**src/rtl/mlp_seq_ctrl.sv**
```systemverilog
// mlp_seq_ctrl: sequential evaluator for the 16-input / 5-hidden / 1-output
// ReLU MLP classifier. It uses a single signed multiply-accumulate, shared
// one MAC per cycle across all hidden neurons and then across the output neuron.
// Weights and biases are read from external combinational ROM ports.
//
// Ports:
//   clk, rst            rising-edge clock, asynchronous active-high reset
//   in_valid/in_ready   feature-vector handshake (in_ready high only in IDLE)
//   in_data             N_IN packed 4-bit unsigned features, feature i at [4i+3:4i]
//   w_addr/w_data       weight ROM: layer0 at n*N_IN+i, layer1 at N_HID*N_IN+j
//   b_sel/b_data        bias ROM: 0..N_HID-1 for hidden neurons, N_HID for the output
//   out_valid/out_ready result handshake; out_data holds the ReLU output of layer 1
//   busy                high while layer 0 or layer 1 is being evaluated
module mlp_seq_ctrl #(
    parameter int N_IN  = 16,
    parameter int N_HID = 5,
    parameter int IN_W  = 4,
    parameter int W_W   = 8,
    parameter int B_W   = 13,
    parameter int HID_W = 12,
    parameter int OUT_W = 19,
    parameter int ACC_W = 21
) (
    input  logic                   clk,
    input  logic                   rst,
    input  logic                   in_valid,
    output logic                   in_ready,
    input  logic [N_IN*IN_W-1:0]   in_data,
    output logic [6:0]             w_addr,
    input  logic signed [W_W-1:0]  w_data,
    output logic [2:0]             b_sel,
    input  logic signed [B_W-1:0]  b_data,
    output logic                   out_valid,
    input  logic                   out_ready,
    output logic [OUT_W-1:0]       out_data,
    output logic                   busy
);

    localparam int KW = $clog2(N_IN);
    localparam int NW = $clog2(N_HID);
    localparam logic [KW-1:0] K_LAST = KW'(N_IN - 1);
    localparam logic [KW-1:0] J_LAST = KW'(N_HID - 1);
    localparam logic [NW-1:0] N_LAST = NW'(N_HID - 1);

    typedef enum logic [1:0] {IDLE, L0, L1, DONE} state_t;

    state_t                  state;
    logic [N_IN*IN_W-1:0]    feat;
    logic [HID_W-1:0]        hid [N_HID];
    logic [NW-1:0]           n;
    // k indexes the input feature in L0 and the hidden neuron (j) in L1
    logic [KW-1:0]           k;
    logic signed [ACC_W-1:0] acc;
    logic signed [ACC_W-1:0] opnd;
    logic signed [ACC_W-1:0] prod;
    logic signed [ACC_W-1:0] sum;

    // Unsigned activation is zero-extended, so the signed product is exact.
    always_comb begin
        opnd = '0;
        if (state == L1) begin
            opnd[HID_W-1:0] = hid[k[NW-1:0]];
        end else begin
            opnd[IN_W-1:0] = feat[int'(k)*IN_W +: IN_W];
        end
        prod = opnd * ACC_W'(w_data);
        sum  = ((k == '0) ? ACC_W'(b_data) : acc) + prod;
    end

    assign w_addr = (state == L1) ? 7'(N_HID*N_IN + int'(k))
                                  : 7'(int'(n)*N_IN + int'(k));
    assign b_sel  = (state == L1) ? 3'(N_HID) : 3'(n);

    always_ff @(posedge clk or posedge rst) begin
        if (rst) begin
            state     <= IDLE;
            feat      <= '0;
            for (int unsigned i = 0; i < N_HID; i++) hid[i] <= '0;
            n         <= '0;
            k         <= '0;
            acc       <= '0;
            in_ready  <= 1'b1;
            out_valid <= 1'b0;
            out_data  <= '0;
            busy      <= 1'b0;
        end else begin
            case (state)
                IDLE: begin
                    if (in_valid) begin
                        feat     <= in_data;
                        n        <= '0;
                        k        <= '0;
                        in_ready <= 1'b0;
                        busy     <= 1'b1;
                        state    <= L0;
                    end
                end
                L0: begin
                    if (k == K_LAST) begin
                        // Keep 13 bits of the sum (intentional wrap), then ReLU.
                        hid[n] <= sum[B_W-1] ? '0 : sum[HID_W-1:0];
                        k      <= '0;
                        if (n == N_LAST) begin
                            n     <= '0;
                            state <= L1;
                        end else begin
                            n <= n + 1'b1;
                        end
                    end else begin
                        acc <= sum;
                        k   <= k + 1'b1;
                    end
                end
                L1: begin
                    if (k == J_LAST) begin
                        // Keep 20 bits of the sum (intentional wrap), then ReLU.
                        out_data  <= sum[OUT_W] ? '0 : sum[OUT_W-1:0];
                        out_valid <= 1'b1;
                        busy      <= 1'b0;
                        k         <= '0;
                        state     <= DONE;
                    end else begin
                        acc <= sum;
                        k   <= k + 1'b1;
                    end
                end
                DONE: begin
                    if (out_ready) begin
                        out_valid <= 1'b0;
                        in_ready  <= 1'b1;
                        state     <= IDLE;
                    end
                end
                default: state <= IDLE;
            endcase
        end
    end

endmodule
```
**config.mk**
```make
export PLATFORM = ihp-sg13g2
export DESIGN_NAME = mlp_seq_ctrl
export DESIGN_NICKNAME = d
export VERILOG_FILES = /design/src/rtl/mlp_seq_ctrl.sv
export SDC_FILE = /design/constraint.sdc
export NUM_CORES = 1
export LEC_CHECK = 0
export BUFFER_PORTS_ARGS = -buffer_cell sg13g2_buf_2
export CAP_MARGIN = 10
export CORE_MARGIN = 30
export CORE_UTILIZATION = 40
export CTS_BUF_LIST = sg13g2_buf_2 sg13g2_buf_4 sg13g2_buf_8
export CTS_CLUSTER_DIAMETER = 40
export DETAILED_ROUTE_END_ITERATION = 6
export HOLD_SLACK_MARGIN = 0.08
export PLACE_DENSITY = 0.66
export SLEW_MARGIN = 10
export SYNTH_ARGS = -nofsm -noshare
export SYNTH_HDL_FRONTEND = slang
export SYNTH_SLANG_ARGS = --single-unit
```
**constraint.sdc**
```tcl
create_clock -name clk -period 6.19 [get_ports clk]
set_input_delay 1.238 -clock clk [delete_from_list [all_inputs] [get_ports clk]]
set_output_delay 1.238 -clock clk [all_outputs]
set_load 0.01 [all_outputs]
```
==> qor.log, run 1 <==
INFO  cts            h-tree-depth=5
INFO  flow_run       drv_cap=0
INFO  logic_synthesis synth_top_cell_by_area=sg13g2_dfrbpq_1
INFO  setup_path     worstSetupStartpointType=flip-flop
INFO  setup_path     cp-startpoint=k[1]
INFO  cts            cts_max_path_buffers=3
INFO  floorplanning  dieArea=102,100µm²
INFO  global_route   grt.overflow.total=0
INFO  placed_design  gp_congestion=0.5062
INFO  run_status     outcome=complete, but fails checks
INFO  cells_and_area post_route_cells_drive_above_1_share=0.1209
INFO  setup_path     critPathMaxFanout=8
INFO  cts            cts_hold_buffers=0
INFO  setup_path     reg2reg_depth=26
INFO  cts            number_of_clock_buffers_inserted_by_tritoncts=49
INFO  worst_hold_path hold-path-endpoint=hid[55]
INFO  cts            post_cts.resized_instances=0
INFO  detailed_routing routedWlPerCell=30.30µm
INFO  detailed_routing dr.pass1.iters=5
INFO  setup_path     worst_reg2reg_endpoint=out_data[5]
INFO  sta            number_of_max_fanout_violations_in_the_final_report=1
INFO  setup_path     critPathArrivalTime=5520ps
INFO  floorplanning  num_rows=68
INFO  sta            timing.final.crit_share=0.8605
INFO  floorplanning  die_height=319.5µm
INFO  logic_synthesis yosys.area.top_type_share=0.3182
INFO  sta            worst-slew-pin-transition=538.7ps
INFO  cells_and_area multi_input_comb_area=15,690µm²
INFO  logic_synthesis sequential_element_share_of_the_synthesized_area=0.3182
INFO  detailed_routing via_count=13.40k
INFO  cells_and_area nNetsFinal=2,045
INFO  floorplanning  starting_density=0.4044
INFO  worst_hold_path number_of_stages_on_the_worst_hold_path=2
INFO  setup_path     worstReg2RegStart=k[1]
INFO  logic_synthesis syn_nets=1,942
INFO  detailed_routing drc_errors=0
INFO  global_route   via_count_of_the_first_global_routing_pass=13.37k
INFO  placed_design  dp_hpwl=49,270µm
INFO  setup_path     worstSetupEndpointType=flip-flop
INFO  sta            finalHoldViolations=0
INFO  cts            cts.reportedPaths.clkPinSlew=30ps
INFO  sta            max-slew-margin-rel=0.7852
INFO  setup_path     worst_reg_to_reg_setup_slack=860ps
INFO  logic_synthesis synthDistinctLibCells=42
INFO  cts            cts_setup_buffers=0
INFO  cells_and_area area.growth.synth_to_final=3.306%
INFO  logic_synthesis synth_warnings=1
INFO  sta            fin_setup_tns=0ps
INFO  sta            min_period=5326ps
INFO  cts            root_buffer=sg13g2_buf_8
INFO  floorplanning  floorplan.io_pins=121
INFO  worst_hold_path worst_hold_startpoint=hid[55]
INFO  logic_synthesis synthesis.area=26,940µm²
INFO  global_route   grt_pass1_wl=91,310µm
INFO  global_route   grtUsageTotal=0.07509
INFO  global_route   antenna_found_initial=0
INFO  sta            fin_worst_skew=9.579ps
INFO  setup_path     cp_data_required_time=6380ps
INFO  detailed_routing vias_per_cell=6.804
INFO  cells_and_area layout_commonest_cell=sg13g2_nand2_1
INFO  logic_synthesis synth.area.top_cells=sg13g2_dfrbpq_1 32%, sg13g2_mux2_1 9.6%, sg13g2_o21ai_1 6.4%
INFO  detailed_routing route.final.wire_length=59,670µm
INFO  setup_path     critPathKind=reg -> reg
INFO  logic_synthesis synth_flop_cell=sg13g2_dfrbpq_1
INFO  floorplanning  horizontal_extent_of_the_die=319.5µm
INFO  cells_and_area register_area=8573µm²
INFO  cells_and_area antenna-diode-count=0
INFO  sta            unrepaired_setup_endpoints_after_global_routing=no
INFO  sta            timing.final.setup_violations=0
INFO  logic_synthesis synth_seq_cells=175
INFO  detailed_routing initialDrtViolationCount=728
INFO  worst_hold_path min-delay-path-class=reg -> reg
INFO  cts            tritoncts_num_sinks=175
INFO  sta            max_frequency=187.7MHz
INFO  cells_and_area fillers=4,151
INFO  sta            timing.final.max_slew_violations=0
INFO  placed_design  io_buffer_count=120
INFO  floorplanning  tap_cells=0
INFO  run_status     failed_checks=max-fanout violations
INFO  floorplanning  core_region_area=66,620µm²
INFO  global_route   grt_max_degree=17
INFO  cts            tritoncts=done
INFO  logic_synthesis netlist_instances=1,853
INFO  cts            worstSkewPairLatency=310ps
INFO  logic_synthesis synthesis.area_per_instance=14.54µm²
INFO  detailed_routing drtAntennaViolNets=0
INFO  cells_and_area layout_common_cells=221 x sg13g2_nand2_1, 189 x sg13g2_o21ai_1, 175 x sg13g2_dfrbpq_1, 142 x sg13g2_mux2_1, 136 x sg13g2_buf_1
==> routing by layer <==
layer | routed length [µm] | vias to the layer above | GRT usage
Metal5 | 76 | - | 0
Metal4 | 2195 | 10 | 0.0009127
Metal3 | 26590 | 367 | 0.1208
Metal2 | 30800 | 6312 | 0.1851
Metal1 | - | 6709 | -
==> synth_stat cells (20+ instances only) <==
cell	n
sg13g2_a21o_1	51
sg13g2_a21oi_1	89
sg13g2_a221oi_1	34
sg13g2_a22oi_1	41
sg13g2_and2_1	40
sg13g2_and3_1	20
sg13g2_buf_1	108
sg13g2_buf_2	45
sg13g2_buf_8	29
sg13g2_dfrbpq_1	175
sg13g2_inv_1	36
sg13g2_mux2_1	142
sg13g2_nand2_1	221
sg13g2_nand2b_1	58
sg13g2_nand3_1	74
sg13g2_nand4_1	29
sg13g2_nor2_1	98
sg13g2_nor2b_1	20
sg13g2_nor3_1	26
sg13g2_o21ai_1	189
sg13g2_or2_1	29
sg13g2_xnor2_1	111
sg13g2_xor2_1	50
==> through the flow <==
| stage | setup WS (ps) | util | std cells | hold WS [ps] | instance area [µm²] |
|---|---|---|---|---|---|
| 5_1_grt | 356.0 | 0.4178 | 1969 | 296.1 | 27830 |
| 3_5_place_dp | 855.3 | 0.3992 | 1905 | 275.1 | 26600 |
| 4_1_cts | 847.8 | 0.4178 | 1969 | 282.8 | 27830 |
| 2_1_floorplan | 1771 | - | 1853 | 260.5 | 26940 |
| 6_report | 863.7 | 0.4178 | 1969 | 280.6 | 27830 |
| 3_3_place_gp | 1069 | 0.3992 | 1905 | 271.0 | 26600 |
==> flip-flops by register name, summed over array words and instances, names as in the netlist <==
name / cells
feat: 64
hid: 60
acc: 20
out_data: 19
k: 4
n: 3
state: 2
busy: 1
in_ready: 1
out_valid: 1
==> how the worst max path moves through the flow <==
stage          slack (ps)  cells past startpoint          end
2_1_floorplan        1770                      1       acc[0]
3_3_place_gp         1070                     23  out_data[5]
3_5_place_dp          860                     26  out_data[5]
4_1_cts               850                     26  out_data[5]
5_1_grt               360                     26  out_data[5]
6_report              860                     26  out_data[5]
==> cells by family after synthesis <==
group,after synthesis,synth area share
AOI/OAI and AO/OA,420,0.1611
xor gates and xnor gates,161,0.08674
buffers and inverters,248,0.09960
and+or+nand+nor,704,0.2345
DFF,175,0.3182
muxes,145,0.09987
==> layout make-up <==
class | count | share of cell area
flip-flops and latches | 175 | 0.3080
inverters | 42 | 0.008735
clock inverters | 15 | 0.002933
multi-input cells | 1430 | 0.5636
clock buffers | 49 | 0.04152
repair buffers | 258 | 0.07522
==> worst max-delay path, stage by stage, from the launching register on <==
cell	delay, ps
sg13g2_dfrbpq_1	330
sg13g2_buf_2	200
sg13g2_buf_1	200
sg13g2_buf_1	190
sg13g2_nand2b_1	100
sg13g2_nand3_1	100
sg13g2_and3_1	180
sg13g2_a221oi_1	450
sg13g2_nor2_1	310
sg13g2_and4_1	170
sg13g2_nor4_1	170
sg13g2_or3_1	150
sg13g2_and3_1	160
sg13g2_nor2_2	70
sg13g2_a221oi_1	330
sg13g2_xnor2_1	180
sg13g2_xor2_1	250
sg13g2_nor4_2	100
sg13g2_or4_1	280
sg13g2_and2_1	150
sg13g2_a21oi_2	110
sg13g2_a221oi_1	110
sg13g2_nand3b_1	320
sg13g2_buf_1	260
sg13g2_buf_2	160
sg13g2_nor3_2	90
sg13g2_a21o_1	90
Power of run 1 is not shown: default switching activity piles up to over one toggle a cycle in this logic, so the estimate is an artifact.
==> run 2: changes to the inputs <==
--- a/config.mk
+++ b/config.mk
@@ -14,6 +14,7 @@
 export DETAILED_ROUTE_END_ITERATION = 6
 export HOLD_SLACK_MARGIN = 0.08
 export PLACE_DENSITY = 0.66
+export RECOVER_POWER = 50
 export SLEW_MARGIN = 10
 export SYNTH_ARGS = -nofsm -noshare
 export SYNTH_HDL_FRONTEND = slang
==> qor.log, run 2 (same netlist as run 1, synthesis figures left out) <==
INFO  cts            cts_hold_buffers=0
INFO  detailed_routing vias_per_cell=6.771
INFO  setup_path     worst_reg_to_reg_setup_slack=890ps
INFO  detailed_routing drc_errors=0
INFO  floorplanning  core_region_area=66,620µm²
INFO  cells_and_area largest_register_ff_count=64
INFO  cells_and_area register_area=8573µm²
INFO  detailed_routing via_count=13.33k
INFO  cts            cts.reportedPaths.clkPinSlew=30ps
INFO  setup_path     max_stage_delay=440ps
INFO  worst_hold_path min-delay-path-class=reg -> reg
INFO  detailed_routing initialDrtViolationCount=751
INFO  cells_and_area nNetsFinal=2,045
INFO  cts            worstSkewPairLatency=310ps
INFO  floorplanning  die_height=319.5µm
INFO  cts            post_cts.resized_instances=0
INFO  floorplanning  horizontal_extent_of_the_die=319.5µm
INFO  global_route   grt_pass1_wl=91,310µm
INFO  cells_and_area layout_commonest_cell=sg13g2_nand2_1
INFO  run_status     failed_checks=max-fanout violations
INFO  sta            fin_setup_tns=0ps
INFO  sta            timing.final.max_slew_violations=0
INFO  flow_run       drv_cap=0
INFO  sta            worst-slew-pin-transition=534.1ps
INFO  worst_hold_path worst_hold_startpoint=hid[37]
INFO  cts            tritoncts=done
INFO  placed_design  io_buffer_count=120
INFO  floorplanning  dieArea=102,100µm²
INFO  cells_and_area fillers=4,163
INFO  setup_path     worstReg2RegStart=k[1]
INFO  floorplanning  starting_density=0.4044
INFO  setup_path     worst_reg2reg_endpoint=out_data[5]
INFO  setup_path     critPathKind=reg -> reg
INFO  worst_hold_path hold-path-endpoint=hid[37]
INFO  placed_design  gp_congestion=0.5062
INFO  global_route   grt.overflow.total=0
INFO  global_route   grt_max_degree=17
INFO  sta            max-slew-margin-rel=0.7870
INFO  cells_and_area antenna-diode-count=0
INFO  floorplanning  tap_cells=0
INFO  setup_path     crit_slowest_cell=sg13g2_a221oi_1
INFO  detailed_routing dr.pass1.iters=4
INFO  sta            max_frequency=188.5MHz
INFO  setup_path     reg2reg_depth=26
INFO  cts            h-tree-depth=5
INFO  detailed_routing route.metal4.wl=2371µm
INFO  global_route   grtUsageTotal=0.07509
INFO  floorplanning  floorplan.io_pins=121
INFO  cts            number_of_clock_buffers_inserted_by_tritoncts=49
INFO  sta            min_period=5305ps
INFO  setup_path     critPathArrivalTime=5500ps
INFO  worst_hold_path number_of_stages_on_the_worst_hold_path=2
INFO  floorplanning  num_rows=68
INFO  sta            finalHoldViolations=0
INFO  detailed_routing route.final.wire_length=59,700µm
INFO  run_status     outcome=complete, but fails checks
INFO  cts            tritoncts_num_sinks=175
INFO  global_route   antenna_found_initial=0
INFO  sta            fin_worst_skew=8.936ps
INFO  cells_and_area layout_top_registers=feat: 64 flops, hid: 60 flops, acc: 20 flops
INFO  sta            timing.final.setup_violations=0
INFO  sta            unrepaired_setup_endpoints_after_global_routing=no
INFO  detailed_routing route.layer.metal2.wl=30,670µm
INFO  cts            root_buffer=sg13g2_buf_8
INFO  setup_path     worstSetupStartpointType=flip-flop
INFO  setup_path     total_buffers_and_inverters_traversed_by_the_critical_path=5
INFO  sta            timing.final.crit_share=0.8570
INFO  placed_design  dp_hpwl=49,270µm
INFO  cells_and_area post_route_cells_drive_above_1_share=0.1077
INFO  cts            cts_max_path_buffers=3
INFO  global_route   via_count_of_the_first_global_routing_pass=13.37k
INFO  setup_path     delay_heaviest_family_cp=simple AND/OR/NAND/NOR gates
INFO  setup_path     critPathMaxFanout=8
INFO  cells_and_area largest_register=feat
INFO  setup_path     worstSetupEndpointType=flip-flop
INFO  cells_and_area area.growth.synth_to_final=3.124%
INFO  cts            cts_setup_buffers=0
INFO  sta            number_of_max_fanout_violations_in_the_final_report=1
INFO  setup_path     cp_data_required_time=6380ps
INFO  cells_and_area multi_input_comb_area=15,680µm²
INFO  cells_and_area layout_common_cells=221 x sg13g2_nand2_1, 189 x sg13g2_o21ai_1, 175 x sg13g2_dfrbpq_1, 161 x sg13g2_buf_1, 142 x sg13g2_mux2_1
INFO  detailed_routing routedWlPerCell=30.32µm
INFO  detailed_routing drtAntennaViolNets=0
INFO  detailed_routing metal3_wirelength=26,580µm
run 2: worst min-delay path: cells and delay by family, from the launching register on:
family             cells  cell delay (ps)
AOI/OAI and AO/OA      1               40
and+or+nand+nor        1               30
DFF                    1              170
run 2: worst max-delay path by stage:
stage	startpoint	to	cells after the start
finish	k[1]	out_data[5]	26
global route	k[1]	out_data[5]	26
CTS	k[1]	out_data[5]	26
detailed placement	k[1]	out_data[5]	26
global placement	w_data[5]	out_data[5]	23
floorplan	rst	acc[0]	1
run 2: metrics by stage:
stage               worst slack (ps)  area, µm²  hold slack (ps)  instances  utilization
floorplan                       1771      26940            260.5       1853            -
global placement                1069      26600            271.0       1905       0.3992
detailed placement             855.3      26600            275.1       1905       0.3992
CTS                            847.8      27830            282.8       1969       0.4178
global route                   356.0      27790            296.1       1969       0.4170
finish                         885.3      27790            281.9       1969       0.4170
run 2: cell type report:
cell class / instances / area share
clock buffers: 49 / 0.04160
clock inverters: 15 / 0.002938
multi-input cells: 1430 / 0.5645
repair buffers: 258 / 0.07372
inverters: 42 / 0.008750
flip-flops and latches: 175 / 0.3085
run 2: per-layer routing:
layer   vias to the layer above  share of wire  track usage
Metal1                     6701              -            -
Metal3                      389           0.45       0.1208
Metal4                        6          0.040    0.0009127
Metal2                     6237           0.51       0.1851
Metal5                        -         0.0013            0
Power of run 2 is left out for the same reason.
==> run 3: changes to the inputs <==
--- a/config.mk
+++ b/config.mk
@@ -9,10 +9,9 @@
 export CAP_MARGIN = 10
 export CORE_MARGIN = 30
 export CORE_UTILIZATION = 40
-export CTS_BUF_LIST = sg13g2_buf_2 sg13g2_buf_4 sg13g2_buf_8
 export CTS_CLUSTER_DIAMETER = 40
 export DETAILED_ROUTE_END_ITERATION = 6
-export HOLD_SLACK_MARGIN = 0.08
+export HOLD_SLACK_MARGIN = 0.12
 export PLACE_DENSITY = 0.66
 export RECOVER_POWER = 50
 export SLEW_MARGIN = 10
==> qor.log, run 3 (same netlist as run 1, synthesis figures left out) <==
INFO  setup_path     crit_end=out_data[5]
INFO  setup_path     worstSetupStartpointType=flip-flop
INFO  placed_design  dp_hpwl=49,270µm
INFO  cells_and_area fillers=4,120
INFO  floorplanning  floorplan.io_pins=121
INFO  floorplanning  starting_density=0.4044
INFO  cells_and_area largest_register_ff_count=64
INFO  detailed_routing via_count=13.30k
INFO  setup_path     critPathArrivalTime=5550ps
INFO  sta            timing.final.max_slew_violations=0
INFO  detailed_routing routedWlPerCell=30.41µm
INFO  setup_path     worstReg2RegStart=k[1]
INFO  detailed_routing route.final.wire_length=59,880µm
INFO  detailed_routing vias_per_cell=6.755
INFO  setup_path     worstSetupEndpointType=flip-flop
INFO  cells_and_area register_area=8573µm²
INFO  cells_and_area layout_common_cells=221 x sg13g2_nand2_1, 189 x sg13g2_o21ai_1, 175 x sg13g2_dfrbpq_1, 160 x sg13g2_buf_1, 142 x sg13g2_mux2_1
INFO  global_route   antenna_found_initial=0
INFO  sta            fin_worst_skew=11.16ps
INFO  detailed_routing initialDrtViolationCount=732
INFO  floorplanning  dieArea=102,100µm²
INFO  cts            number_of_clock_buffers_inserted_by_tritoncts=49
INFO  placed_design  place_inst=1,905
INFO  cts            post_cts.resized_instances=0
INFO  setup_path     critPathMaxFanout=8
INFO  worst_hold_path min-delay-path-class=reg -> reg
INFO  sta            timing.final.crit_share=0.8550
INFO  cells_and_area layout_commonest_cell=sg13g2_nand2_1
INFO  cells_and_area filler_free_cell_count_of_the_finished_design=1,969
INFO  cells_and_area nNetsFinal=2,045
INFO  sta            timing.final.setup_violations=0
INFO  sta            finalHoldViolations=0
INFO  flow_run       drv_cap=0
INFO  global_route   grt_pass1_wl=91,400µm
INFO  placed_design  gp_congestion=0.5062
INFO  placed_design  io_buffer_count=120
INFO  floorplanning  num_rows=68
INFO  cts            tritoncts=done
INFO  sta            min_period=5293ps
INFO  run_status     failed_checks=max-fanout violations
INFO  detailed_routing drc_errors=0
INFO  detailed_routing drtAntennaViolNets=0
INFO  cells_and_area layout_top_registers=feat: 64 flops, hid: 60 flops, acc: 20 flops
INFO  cts            cts.reportedPaths.clkPinSlew=30ps
INFO  cells_and_area antenna-diode-count=0
INFO  global_route   grt.overflow.total=0
INFO  floorplanning  core_region_area=66,620µm²
INFO  worst_hold_path worst_hold_startpoint=hid[55]
INFO  cts            worstSkewPairLatency=380ps
INFO  cts            root_buffer=sg13g2_buf_8
INFO  setup_path     critPathKind=reg -> reg
INFO  setup_path     reg2reg_depth=26
INFO  cells_and_area largest_register=feat
INFO  cts            cts_setup_buffers=0
INFO  cells_and_area multi_input_comb_area=15,680µm²
INFO  setup_path     worst_reg2reg_endpoint=out_data[5]
INFO  global_route   via_count_of_the_first_global_routing_pass=13.40k
INFO  cts            h-tree-depth=5
INFO  sta            worst_hold_slack=282.0ps
INFO  sta            post-route-worst-setup-slack=897.4ps
INFO  floorplanning  horizontal_extent_of_the_die=319.5µm
INFO  sta            fin_setup_tns=0ps
INFO  sta            unrepaired_setup_endpoints_after_global_routing=no
INFO  run_status     outcome=complete, but fails checks
INFO  sta            number_of_max_fanout_violations_in_the_final_report=1
INFO  cts            cts_max_path_buffers=3
INFO  cts            cts_hold_buffers=0
INFO  sta            worst-slew-pin-transition=539.5ps
INFO  sta            max_frequency=188.9MHz
INFO  global_route   grt_max_degree=17
INFO  floorplanning  die_height=319.5µm
INFO  sta            max-slew-margin-rel=0.7849
INFO  cells_and_area post_route_cells_drive_above_1_share=0.1082
INFO  cts            tritoncts_num_sinks=175
INFO  placed_design  dp_slack=855.3ps
INFO  detailed_routing dr.pass1.iters=5
INFO  setup_path     cp-startpoint=k[1]
INFO  global_route   grtUsageTotal=0.07528
INFO  setup_path     worst_reg_to_reg_setup_slack=900ps
INFO  floorplanning  tap_cells=0
INFO  setup_path     cp_data_required_time=6450ps
INFO  cells_and_area area.growth.synth_to_final=4.424%
==> run 3: how the worst min path moves through the flow <==
| stage | slack, ps | endpoint | cells past startpoint |
|---|---|---|---|
| 2_1_floorplan | 260 | hid[25] | 2 |
| 4_1_cts | 280 | hid[42] | 2 |
| 6_report | 280 | hid[55] | 2 |
| 3_3_place_gp | 270 | hid[18] | 2 |
| 5_1_grt | 300 | acc[16] | 2 |
| 3_5_place_dp | 280 | hid[55] | 2 |
==> run 3: worst max-delay path: stages, from the launching register on <==
cell and delay (ps):
sg13g2_dfrbpq_1 320, sg13g2_buf_2 200, sg13g2_buf_1 200, sg13g2_buf_1 190
sg13g2_nand2b_1 100, sg13g2_nand3_1 100, sg13g2_and3_1 180, sg13g2_a221oi_1 440
sg13g2_nor2_1 310, sg13g2_and4_1 170, sg13g2_nor4_1 160, sg13g2_or3_1 150
sg13g2_and3_1 160, sg13g2_o21ai_1 90, sg13g2_a221oi_1 320, sg13g2_xnor2_1 180
sg13g2_xor2_1 250, sg13g2_nor4_2 100, sg13g2_or4_1 280, sg13g2_and2_1 150
sg13g2_a21oi_2 110, sg13g2_a221oi_1 110, sg13g2_nand3b_1 320, sg13g2_buf_1 260
sg13g2_buf_2 160, sg13g2_nor3_2 90, sg13g2_a21o_1 90
==> run 3: cell type report <==
class | instances | share of cell area
Clock buffer | 49 | 0.05346
Inverter | 42 | 0.008641
Sequential cell | 175 | 0.3047
Multi-Input combinational cell | 1430 | 0.5574
Clock inverter | 15 | 0.002902
Timing Repair Buffer | 258 | 0.07287
==> run 3: stage by stage <==
stage                     utilization  cell area, µm²
after floorplan                     -           26940
after global placement         0.3992           26600
after detailed placement       0.3992           26600
after CTS                      0.4230           28180
after global routing           0.4223           28140
final                          0.4223           28140
==> run 3: per-layer routing <==
metal / vias up / track usage / wire length [µm]
Metal1: 6708 / - / -
Metal2: 6241 / 0.1854 / 30860
Metal3: 348 / 0.1208 / 26620
Metal4: 4 / 0.001452 / 2348
Metal5: - / 0 / 52
Power of run 3 is left out for the same reason.
